`src/rtl/reverser_pkg.sv`:
```
// Shared constants and helpers for the reverser block.
// Used by reverser and bit_rev; safe to import elsewhere.
package reverser_pkg;

  localparam int DEFAULT_WIDTH = 8;
  localparam int MAX_WIDTH = 64;

  function automatic logic [MAX_WIDTH-1:0] bit_reverse(
    input logic [MAX_WIDTH-1:0] x,
    input int                   w
  );
    logic [MAX_WIDTH-1:0] r;
    r = '0;
    for (int i = 0; i < MAX_WIDTH; i++) begin
      if (i < w) r[i] = x[w-1-i];
    end
    return r;
  endfunction

endpackage

```
`src/rtl/reverser_bit_rev.sv`:
```
// Purely combinational bit-order reversal.
// out[i] = in[WIDTH-1-i].
module bit_rev
  import reverser_pkg::*;
#(
  parameter int WIDTH = DEFAULT_WIDTH
) (
  input  logic [WIDTH-1:0] in,
  output logic [WIDTH-1:0] out
);

  for (genvar i = 0; i < WIDTH; i++) begin : g_rev
    assign out[i] = in[WIDTH-1-i];
  end

endmodule

```
`src/rtl/reverser.sv`:
```
// Registered conditional bit reverser, 1-cycle latency.
// Optional parity output enabled by REVERSER_PARITY_EN.
module reverser
  import reverser_pkg::*;
#(
  parameter int WIDTH = DEFAULT_WIDTH
) (
  input  logic             clk,
  input  logic             rst,
  input  logic [WIDTH-1:0] in,
  input  logic             dir,
  input  logic             in_valid,
  output logic [WIDTH-1:0] rev1,
`ifdef REVERSER_PARITY_EN
  output logic             parity,
`endif
  output logic             out_valid
);

  logic [WIDTH-1:0] flipped;
  logic [WIDTH-1:0] result;

  bit_rev #(.WIDTH(WIDTH)) u_rev (
    .in  (in),
    .out (flipped)
  );

  assign result = dir ? flipped : in;

  always_ff @(posedge clk) begin
    if (rst) begin
      rev1      <= '0;
      out_valid <= 1'b0;
    end else if (in_valid) begin
      rev1      <= result;
      out_valid <= 1'b1;
    end else begin
      out_valid <= 1'b0;
    end
  end

`ifdef REVERSER_PARITY_EN
  always_ff @(posedge clk) begin
    if (rst)
      parity <= 1'b0;
    else if (in_valid)
      parity <= ^result;
  end
`endif

endmodule

```
`config.mk`:
```
export PLATFORM = asap7
export DESIGN_NAME = reverser
export DESIGN_NICKNAME = d
export VERILOG_FILES = /design/src/rtl/reverser_pkg.sv /design/src/rtl/reverser_bit_rev.sv /design/src/rtl/reverser.sv
export SDC_FILE = /design/constraint.sdc
export NUM_CORES = 1
export LEC_CHECK = 0
export ABC_CLOCK_PERIOD_IN_PS = 161
export CORE_MARGIN = 1
export CORE_UTILIZATION = 40
export CORNER = WC
export DETAILED_ROUTE_END_ITERATION = 10
export DONT_BUFFER_PORTS = 1
export PLACE_DENSITY_LB_ADDON = 0.05
export SLEW_MARGIN = 20
export SYNTH_ARGS = -nofsm -noshare
export SYNTH_HDL_FRONTEND = slang
export SYNTH_HIERARCHICAL = 1
export SYNTH_MINIMUM_KEEP_SIZE = 0
export SYNTH_SLANG_ARGS = --single-unit
```
`constraint.sdc`:
```
# times in ps, capacitances in fF
create_clock -name clk -period 161 [get_ports clk]
set_input_delay 8.05 -clock clk [delete_from_list [all_inputs] [get_ports clk]]
set_output_delay 8.05 -clock clk [all_outputs]
set_load 2 [all_outputs]
```
* Yosys cells after proc, flatten, opt, wreduce, memory -nomap -nowiden
Index checks and enable logic that the tools add are counted.
Word-level totals: output and inout port bits 9, input port bits 12, RAM bits 0, ROM bits 0, logic and storage cells 4, latch bits 0, bits in registers 9, memories kept 0
Cells by class: reduce and logical (&&, ||, !) cells 0, equal/unequal tests 0, muxes and demuxes 2, shifts and indexed selects 0, $mul 0, div/mod/pow operators 0, magnitude comparators 0, bitwise gates (word level) 0, add/sub/neg operators 0
Operators with widths (count):
- 8-bit two-way mux | 1
- 1-bit two-way mux | 1

* Logic depth before layout (Yosys ltp)
Gate-level depths: netlist of run 1.
depth after elaboration 1, depth in mapped cells 5, gate-level depth less buffers 3

* Hierarchy
Netlist of run 1, hierarchy kept.
Modules (own cells, without submodules):
- reverser | times used 1, area each 7.130 um^2, cells each 55, sequential area each 2.624 um^2
- bit_rev | times used 1, area each 0.583 um^2, cells each 8, sequential area each 0.000 um^2

* Worst setup path before layout of run 1
No wires, ideal clock.
path kind input to register, start point input dir, end point register rev1[5], library setup time 29.8 ps, data required time 131.2 ps, stages 5, buffers on the path 2, slack -6.0 ps, arrival 137.2 ps, cell sequence BUFx12f BUFx12f NAND2x1 OA211x2 AOI211x1
Between the ends: word-level cells in the longest chain between the ends 1
Ends and longest elaborated chain:
- start, declared | RTL line reverser.sv:11 | input logic dir,
- 8-bit two-way mux | RTL line reverser.sv:28 | assign result = dir ? flipped : in;
- end signal, assigned | RTL line reverser.sv:35 | rev1 <= result;
- end, declared | RTL line reverser.sv:13 | output logic [WIDTH-1:0] rev1,
Every way passes these cells. A chain may end at the register's enable or synchronous reset.

* Worst setup path after layout of run 1
start point register rev1[3], end point output rev1[3]
No word-level cell between the ends.

==> qor.yml, run 1 <==
drtIter0Drc: 1
layout_setup_ws_ps: -18.77
combPwrFrac_pct: 21.4
synthCells: 63
fp.dieW_um: 6.391
io_pins: 21
worstSetupPathType: "reg2out"
rows: 15
fin_setup_tns_ps: -178.1
path_cells: "INVx2"
n_antenna_cell: 0
place_ws_ps: 26.65
syn_nets: 75
routed-via-count: 497
drt_wl_total_um: 122
post-route-util_pct: 53.58
cts_buffers: 3
slew_violations: 0
power_density_mw_per_mm2: 12990
core-area_um2: 17.50
r2r-start: "rev1[1]"
required_ps: 153
violations: "setup timing"
ys_seq_area_share_pct: 34.03
start_util_pct: 44.08
clock.fmax_mhz: 5563
hold_viol: 0
drt-pass1-iter-count: 2
status: "finished with violations"
setup_violations: 15
nNetsFinal: 89
rsz0062_at_grt: "yes"
grt_pass1_wl_um: 221
cp-start-kind: "flop"
die_area_um2: 40.84
final_common_cell: "BUFx2"
tritoncts: "built"
syn_avg_cell_area_um2: 0.1224
finClkSkew_ps: 0
area_growth_pct: 21.55
ir_worst_vdd_uv: 4134
hold_class: "in2reg"
synth_seq_cells: 9
grt_util_all_layers_pct: 4.377
grt_pass1_vias: 560
cts_buffer_depth: 2
clock_sinks: 9
cts_root_buffer: "BUFx2"
worstPathArrival_ps: 172
post-route-period-util_pct: 111.7
tightest_slew_ps: 121.1
synth_area_um2: 7.713
p_leak_nw: 91.82
clk_latency_ps: 56
p_switching_mw: 0.03325
drcViolationCount: 0
yosysUniqueCellTypes: 8
dp_hpwl_um: 90.50
via_per_inst: 4.689
clockPowerShare_pct: 30.3
cts_max_level: 1
swShare_pct: 27.31
numPortBuffers: 0
total_power_mw: 0.1218
cp_top_family: "flip-flops"
crit_buf_inv: 1
final_cell_mix: "BUFx2 (18), INVx2 (9), INVx1 (9), DFFHQNx1 (9)"
grt_max_degree: 16
crit_path_max_fanout: 2
antenna_left: 0
internal-power_mw: 0.08842
p_seq_share_pct: 48.3
max_stage_delay_ps: 91
hold_start: "in[5]"
routedWlPerCell_um: 1.151
clk_pin_slew_ps: 26
dieHeight_um: 6.391
grt_overflow: 0
min_period_ps: 179.8
endpoint_kind: "output pin"
yosysWarnings: 33
critPathLaunch: "rev1[3]"
gp_congestion: 0.4633
drv_cap: 0
layout-drive-gt1-share_pct: 53.95
relSlewSlack_pct: 62.15
crit_slowest_cell: "DFFHQNx1"
==> power groups by stage <==
stage | Combinational [mW] | Sequential [mW] | Clock [mW]
3_5_place_dp | 0.0144 | 0.0599 | 0
5_1_grt | 0.0280 | 0.0589 | 0.0389
2_1_floorplan | 0.0214 | 0.0596 | 0
4_1_cts | 0.0266 | 0.0587 | 0.0372
3_3_place_gp | 0.0144 | 0.0599 | 0
6_report | 0.0261 | 0.0588 | 0.0369
==> synth_stat cells, drive strengths merged <==
master / instances / area, um^2
NOR2: 1 / 0.08748
OA211: 8 / 0.9331
INV: 18 / 0.7873
BUF: 11 / 1.181
DFFHQN: 9 / 2.624
NAND2: 8 / 0.6998
AOI211: 8 / 1.400
==> repair_timing <==
action / CTS / global route
endpoints found under the hold margin: 9 / 0
pin swaps: 0 / 0
hold buffers: 14 / 0
setup buffers: 6 / 0
endpoints found under the setup margin: 9 / 15
gates resized for setup: 15 / 0
==> through the flow <==
| step | instances | hold slack (ps) | instance area [um^2] |
|---|---|---|---|
| floorplan | 63 | 35.82 | 7.713 |
| global placement | 82 | 2.033 | 7.407 |
| detailed placement | 82 | 2.260 | 7.407 |
| CTS | 106 | 6.289 | 9.375 |
| global route | 106 | 5.994 | 9.375 |
| finish | 106 | 6.043 | 9.375 |
==> metal layers <==
layer / vias to the layer above / routed length (um) / global-route usage (%)
M5: 0 / 12 / 2.920
M4: 16 / 11 / 2.857
M7: - / 0 / 0
M3: 26 / 52 / 8.160
M2: 238 / 46 / 7.777
M1: 217 / - / -
M6: 0 / 0 / 0
==> state kept, by name (all words and copies together) (netlist names) <==
register	count
out_valid	1
rev1	8
==> cells by family (layout without fill, tap and decap cells) <==
family,after synthesis,count (layout),share of synthesized area (%)
buffers and inverters,29,42,25.52
AOI/OAI and AO/OA,16,16,30.25
DFF,9,9,34.03
and+or+nand+nor,9,9,10.21
==> cell type report <==
cell class	instances	area, um^2
fillers	104	8.121
multi-input cells	25	3.120
flip-flops and latches	9	2.624
repair buffers	20	1.545
inverters	18	0.9185
well taps	30	0.8748
clock buffers	4	0.2916
==> path summary, 6_finish.rpt <==
check | to | slack, ps | cells past startpoint
setup / recovery | rev1[3] | -19 | 1
setup reg to reg | rev1[1] | -10 | 2
hold reg to reg | rev1[0] | 93 | 1
hold / removal | rev1[2] | 6 | 4
Power figures use the tool's default switching activity.
==> run 2: changes to the inputs <==
Settings changed: ABC_AREA set to 1.
==> run 2 against run 1 <==
The run still ends with setup timing unresolved. Cell area rose by 30%. Clock skew is the same. Highest routed layer unchanged. Worst hold slack gained 2.7 ps. Clock power up 4%. Wire length rose by 21%. Sequential power down 2%. Synthesized cell count is 1.6% higher. Combinational power is 76% higher. Largest cell class is now buffers. Area after synthesis increased by 1.1%.
==> qor.yml, run 2 <==
antenna_left: 0  # unchanged
crit_slowest_cell: "DFFHQNx1"
synth_common_cells: "AOI21x1 (16), DFFHQNx1 (9), INVx1 (9)"
p_leak_nw: 153.2  # +67%
start_util_pct: 41.28  # -2.8 points
largest_reg_flops: 8  # unchanged
status: "finished with violations"
yosysWarnings: 33  # unchanged
final_common_cell: "BUFx2"
area_growth_pct: 55.71
slew_violations: 0  # unchanged
endpoint_kind: "output pin"
synth_area_um2: 7.800  # +1.1%
die_area_um2: 41.15  # +0.75%
ff2ff_path_depth: 4  # +2
drtIter0Drc: 5  # +4
hold_start: "in[2]"
nNetsFinal: 116  # +30%
via_per_inst: 4.704  # +0.32%
synthArstFlopShare_pct: 0  # unchanged
dieHeight_um: 6.415  # +0.38%
cts_buffer_depth: 2  # unchanged
clk_latency_ps: 57  # about the same
cts_root_buffer: "BUFx2"
fp.dieW_um: 6.415  # +0.38%
setup_violations: 17  # +2
timing.rr.end: "rev1[3]"
clock.fmax_mhz: 5112  # -8.1%
cts_max_level: 1  # unchanged
n_antenna_cell: 0  # unchanged
clk_pin_slew_ps: 30  # +4 ps
regMostFlops: "rev1"
yosys.area.top_type: "DFFHQNx1"
rows: 16  # +1
cp-start-kind: "flop"
finClkSkew_ps: 0  # unchanged
post-route-util_pct: 64.27  # +11 points
syn_nets: 76  # +1.3%
fin_setup_tns_ps: -457.0  # -278.9 ps
crit_path_max_fanout: 2  # unchanged
post-route-period-util_pct: 121.5  # +9.8 points
crit_buf_inv: 2  # +1
yosysMostFrequentCell: "AOI21x1"
grt_util_all_layers_pct: 5.087  # +0.71 points
drv_cap: 0  # unchanged
grt_max_degree: 10  # -6
drt-pass1-iter-count: 2  # unchanged
tightest_slew_ps: 87.67  # -33.44 ps
synthCells: 64  # +1.6%
worstSetupPathType: "reg2out"
grt_pass1_vias: 691  # +23%
required_ps: 153  # about the same
cp_top_family: "flip-flops"
numPortBuffers: 0  # unchanged
power_density_mw_per_mm2: 11700  # -9.9%
synth_seq_cells: 9  # unchanged
dp_hpwl_um: 107.8  # +19%
yosysUniqueCellTypes: 11  # +3
layout-drive-gt1-share_pct: 59.22  # +5.3 points
yosysTopAreaCellShare_pct: 33.64  # -0.38 points
drcViolationCount: 0  # unchanged
r2r-start: "rev1[3]"
worstPathArrival_ps: 188  # +16 ps
final_cell_mix: "BUFx2 (33), AOI21x1 (16), INVx2 (10)"
min_path_cells: 4  # unchanged
routed-via-count: 635  # +28%
cts_buffers: 3  # unchanged
layout_setup_ws_ps: -34.61  # -15.84 ps
critPathLaunch: "rev1[6]"
clock_sinks: 9  # unchanged
rsz0062_at_grt: "yes"
top_regs: "rev1 (8), out_valid (1)"
max_stage_delay_ps: 83  # -9 ps
ys_seq_area_share_pct: 33.64  # -0.38 points
hold_viol: 0  # unchanged
violations: "setup timing"
grt_pass1_wl_um: 263  # +19%
ir_worst_vdd_uv: 3675  # -11%
synthTopCellsByArea: "DFFHQNx1 (34%), AOI21x1 (24%), OAI21x1 (12%)"
hold_class: "in2reg"
design_area_um2: 12.15  # +30%
rrSetupSlack_ps: -24  # -14 ps
tritoncts: "built"
place_area_um2: 8.442  # +14%
io_pins: 21  # unchanged
min_period_ps: 195.6  # +15.84 ps
syn_avg_cell_area_um2: 0.1219  # -0.45%
routedWlPerCell_um: 1.096  # -4.7%
gp_congestion: 0.4667  # +0.73%
synthFlopType: "DFFHQNx1"
relSlewSlack_pct: 72.60  # +10 points
core-area_um2: 18.90  # +8.0%
drt_wl_total_um: 148  # +21%
path_cells: "INVx2 -> BUFx6f"
min_to: "rev1[5]"
grt_overflow: 0  # unchanged
## run 2: kinds of logic (layout without fill, tap and decap cells)
family          after synthesis  after routing  share of synthesized area (%)
compound gates               24             24                          35.89
buf+inv                      22             61                          20.37
flops                         9              9                          33.64
simple gates                  9              9                          10.09
## run 2: worst register-to-register path, stage delays in order (launching register included)
cell	delay, ps
DFFHQNx1	82
INVx2	20
BUFx3	27
OAI21x1	16
AOI21x1	23
## run 2: metal layers
layer,routed length (um),vias to the layer above,GRT usage (%)
M1,-,271,-
M2,51,324,9.116
M3,77,27,10.49
M4,12,13,2.424
M5,6,0,2.899
M6,0,0,0
M7,0,-,0
## run 2: layout make-up
type                            instances  area [um^2]
Timing Repair Buffer                   45        3.980
Tap cell                               32       0.9331
Sequential cell                         9        2.624
Fill cell                             111        6.751
Inverter                               12       0.7290
Clock buffer                            4       0.2916
Multi-Input combinational cell         33        3.587
## run 2: power by group
part / total, mW / switching (mW) / internal [mW]
registers: 0.0575 / 0.00168 / 0.0558
clock network: 0.0385 / 0.0190 / 0.0195
logic: 0.0460 / 0.0219 / 0.0239
## run 2: worst max-delay path by stage
stage	end	slack, ps	depth (start not counted)
finish	rev1[6]	-35	2
global placement	rev1[6]	2	3
CTS	rev1[6]	-37	2
detailed placement	rev1[5]	-1	3
floorplan	rev1[0]	-4	3
global route	rev1[0]	-44	2
## run 2: stage by stage
step	hold slack (ps)	power (mW)	cells	worst slack (ps)
after floorplan	3.397	0.08397	64	-4.271
after global placement	3.796	0.08128	94	1.586
after detailed placement	4.077	0.08192	94	-1.334
after CTS	9.689	0.1411	134	-36.50
after global routing	8.672	0.1472	135	-43.64
final	8.734	0.1421	135	-34.61
## run 2: timing repair
item,in CTS,in global routing
pin swaps,0,0
setup buffers,7,1
gates resized for setup,23,2
endpoints found under the setup margin,9,17
gates cloned,0,0
hold buffers,29,0
hold endpoints to repair,9,0
==> run 3: changes to the inputs <==
Settings changed: CORE_AREA set to 1 1 5.1 5.3, CORE_MARGIN 1 to not set, CORE_UTILIZATION 40 to not set, DIE_AREA set to 0 0 6.1 6.3.
==> run 3 against run 2 <==
The flow still finishes with violations (setup timing). Worst hold slack better by 2.3 ps. Clock power shrank 3%. Register-to-register slack got worse by 3 ps. Cell area decreased by 0.60%. Critical path type unchanged.
==> qor.yml, run 3 (same netlist as run 2, synthesis figures left out) <==
dp_hpwl_um: 104.2  # -3.3%
layout_setup_ws_ps: -32.71  # +1.903 ps
clock.fmax_mhz: 5162  # +0.98%
drv_cap: 0  # unchanged
r2r-start: "rev1[5]"
drcViolationCount: 0  # unchanged
clk_latency_ps: 56  # about the same
gp_congestion: 0.4851  # +3.9%
n_antenna_cell: 0  # unchanged
path_cells: "INVx2 -> BUFx6f"
crit_slowest_cell: "DFFHQNx1"
relSlewSlack_pct: 71.81  # -0.79 points
drt-pass1-iter-count: 2  # unchanged
cts_root_buffer: "BUFx2"
grt_util_all_layers_pct: 5.736  # +0.65 points
layout-drive-gt1-share_pct: 59.22  # unchanged
die_area_um2: 38.43  # -6.6%
top_regs: "rev1 (8), out_valid (1)"
hold_viol: 0  # unchanged
dp.cells: 92  # -2.1%
hold_class: "in2reg"
rrSetupSlack_ps: -27  # -3 ps
cts_buffers: 3  # unchanged
numPortBuffers: 0  # unchanged
drtIter0Drc: 1  # -4
max_stage_delay_ps: 83  # about the same
cp-start-kind: "flop"
final_common_cell: "BUFx2"
cts_max_level: 1  # unchanged
required_ps: 153  # about the same
grt_max_degree: 10  # unchanged
p_leak_nw: 152.6  # -0.42%
antenna_left: 0  # unchanged
setup_violations: 17  # unchanged
ir_worst_vdd_uv: 3901  # +6.1%
drt_wl_total_um: 161  # +8.8%
via_per_inst: 4.962  # +5.5%
post-route-period-util_pct: 120.3  # -1.2 points
fp.dieW_um: 6.100  # -4.9%
clock_sinks: 9  # unchanged
fin_cells: 133  # -1.5%
routedWlPerCell_um: 1.211  # +10%
tightest_slew_ps: 90.20  # +2.532 ps
ff2ff_path_depth: 4  # unchanged
cts_buffer_depth: 2  # unchanged
core-area_um2: 16.40  # -13%
worstSetupEndpoint: "rev1[0]"
rsz0062_at_grt: "yes"
endpoint_kind: "output pin"
status: "finished with violations"
clk_pin_slew_ps: 28  # about the same
io_pins: 21  # unchanged
tritoncts: "built"
start_util_pct: 47.56  # +6.3 points
min_period_ps: 193.7  # -1.903 ps
critPathLaunch: "rev1[0]"
power_density_mw_per_mm2: 11710  # +0.13%
violations: "setup timing"
rows: 15  # -1
final_cell_mix: "BUFx2 (34), AOI21x1 (16), INVx2 (10)"
regMostFlops: "rev1"
grt_pass1_vias: 704  # +1.9%
routed-via-count: 660  # +3.9%
grt_pass1_wl_um: 266  # +1.1%
slew_violations: 0  # unchanged
grt_overflow: 0  # unchanged
timing.rr.end: "rev1[5]"
crit_path_max_fanout: 2  # unchanged
largest_reg_flops: 8  # unchanged
dieHeight_um: 6.300  # -1.8%
nNetsFinal: 116  # unchanged
area_growth_pct: 54.77
fin_setup_tns_ps: -453.0  # +3.996 ps
worstSetupPathType: "reg2out"
finClkSkew_ps: 0  # unchanged
worstPathArrival_ps: 186  # -2 ps
==> run 3: final cells by class <==
type                    count  area (um^2)
fillers                    91        4.330
repair buffers             45        3.966
multi-input cells          33        3.587
flip-flops and latches      9        2.624
well taps                  30       0.8748
inverters                  12       0.7290
clock buffers               4       0.2916
==> run 3: routing by layer <==
layer / global-route usage, % / wire, um / up-vias
M7: 0 / 0 / -
M6: 0 / 0 / 0
M5: 4.570 / 12 / 0
M4: 1.720 / 10 / 11
M3: 13.02 / 92 / 25
M2: 8.325 / 46 / 353
M1: - / - / 271
==> run 3: critical path: cells and delay by family (launching register included) <==
| kind | cells | cell delay (ps) |
|---|---|---|
| buffers and inverters | 2 | 47 |
| flip-flops | 1 | 83 |
==> run 3: stage by stage <==
step           setup WS (ps)  power (mW)  util [%]  area [um^2]  hold WS, ps
2_1_floorplan         -4.271     0.08397         -        7.917        3.397
3_3_place_gp           1.599     0.08123     51.11        8.384        3.813
3_5_place_dp          -1.582     0.08192     51.11        8.384        4.086
4_1_cts               -35.82      0.1409     73.16        12.00        10.60
5_1_grt               -41.63      0.1453     73.60        12.07        11.28
6_report              -32.71      0.1414     73.60        12.07        11.05
==> run 3: power breakdown <==
group	switching (mW)	internal (mW)
clock network	0.0178	0.0195
registers	0.00169	0.0559
logic	0.0225	0.0239
==> run 3: worst min-delay path by stage <==
stage	start	end	cells after the start
4_1_cts	in[2]	rev1[5]	4
5_1_grt	in[2]	rev1[2]	4
2_1_floorplan	rst	out_valid	1
3_3_place_gp	rst	out_valid	1
3_5_place_dp	rst	out_valid	1
6_report	in[2]	rev1[5]	4
==> run 3: repair_timing <==
item                       in CTS  in global routing
setup endpoints to repair       9                 17
hold endpoints to repair        9                  0
pin swaps                       0                  0
gates resized for setup        24                  0
hold buffers                   29                  0
setup buffers                   7                  1
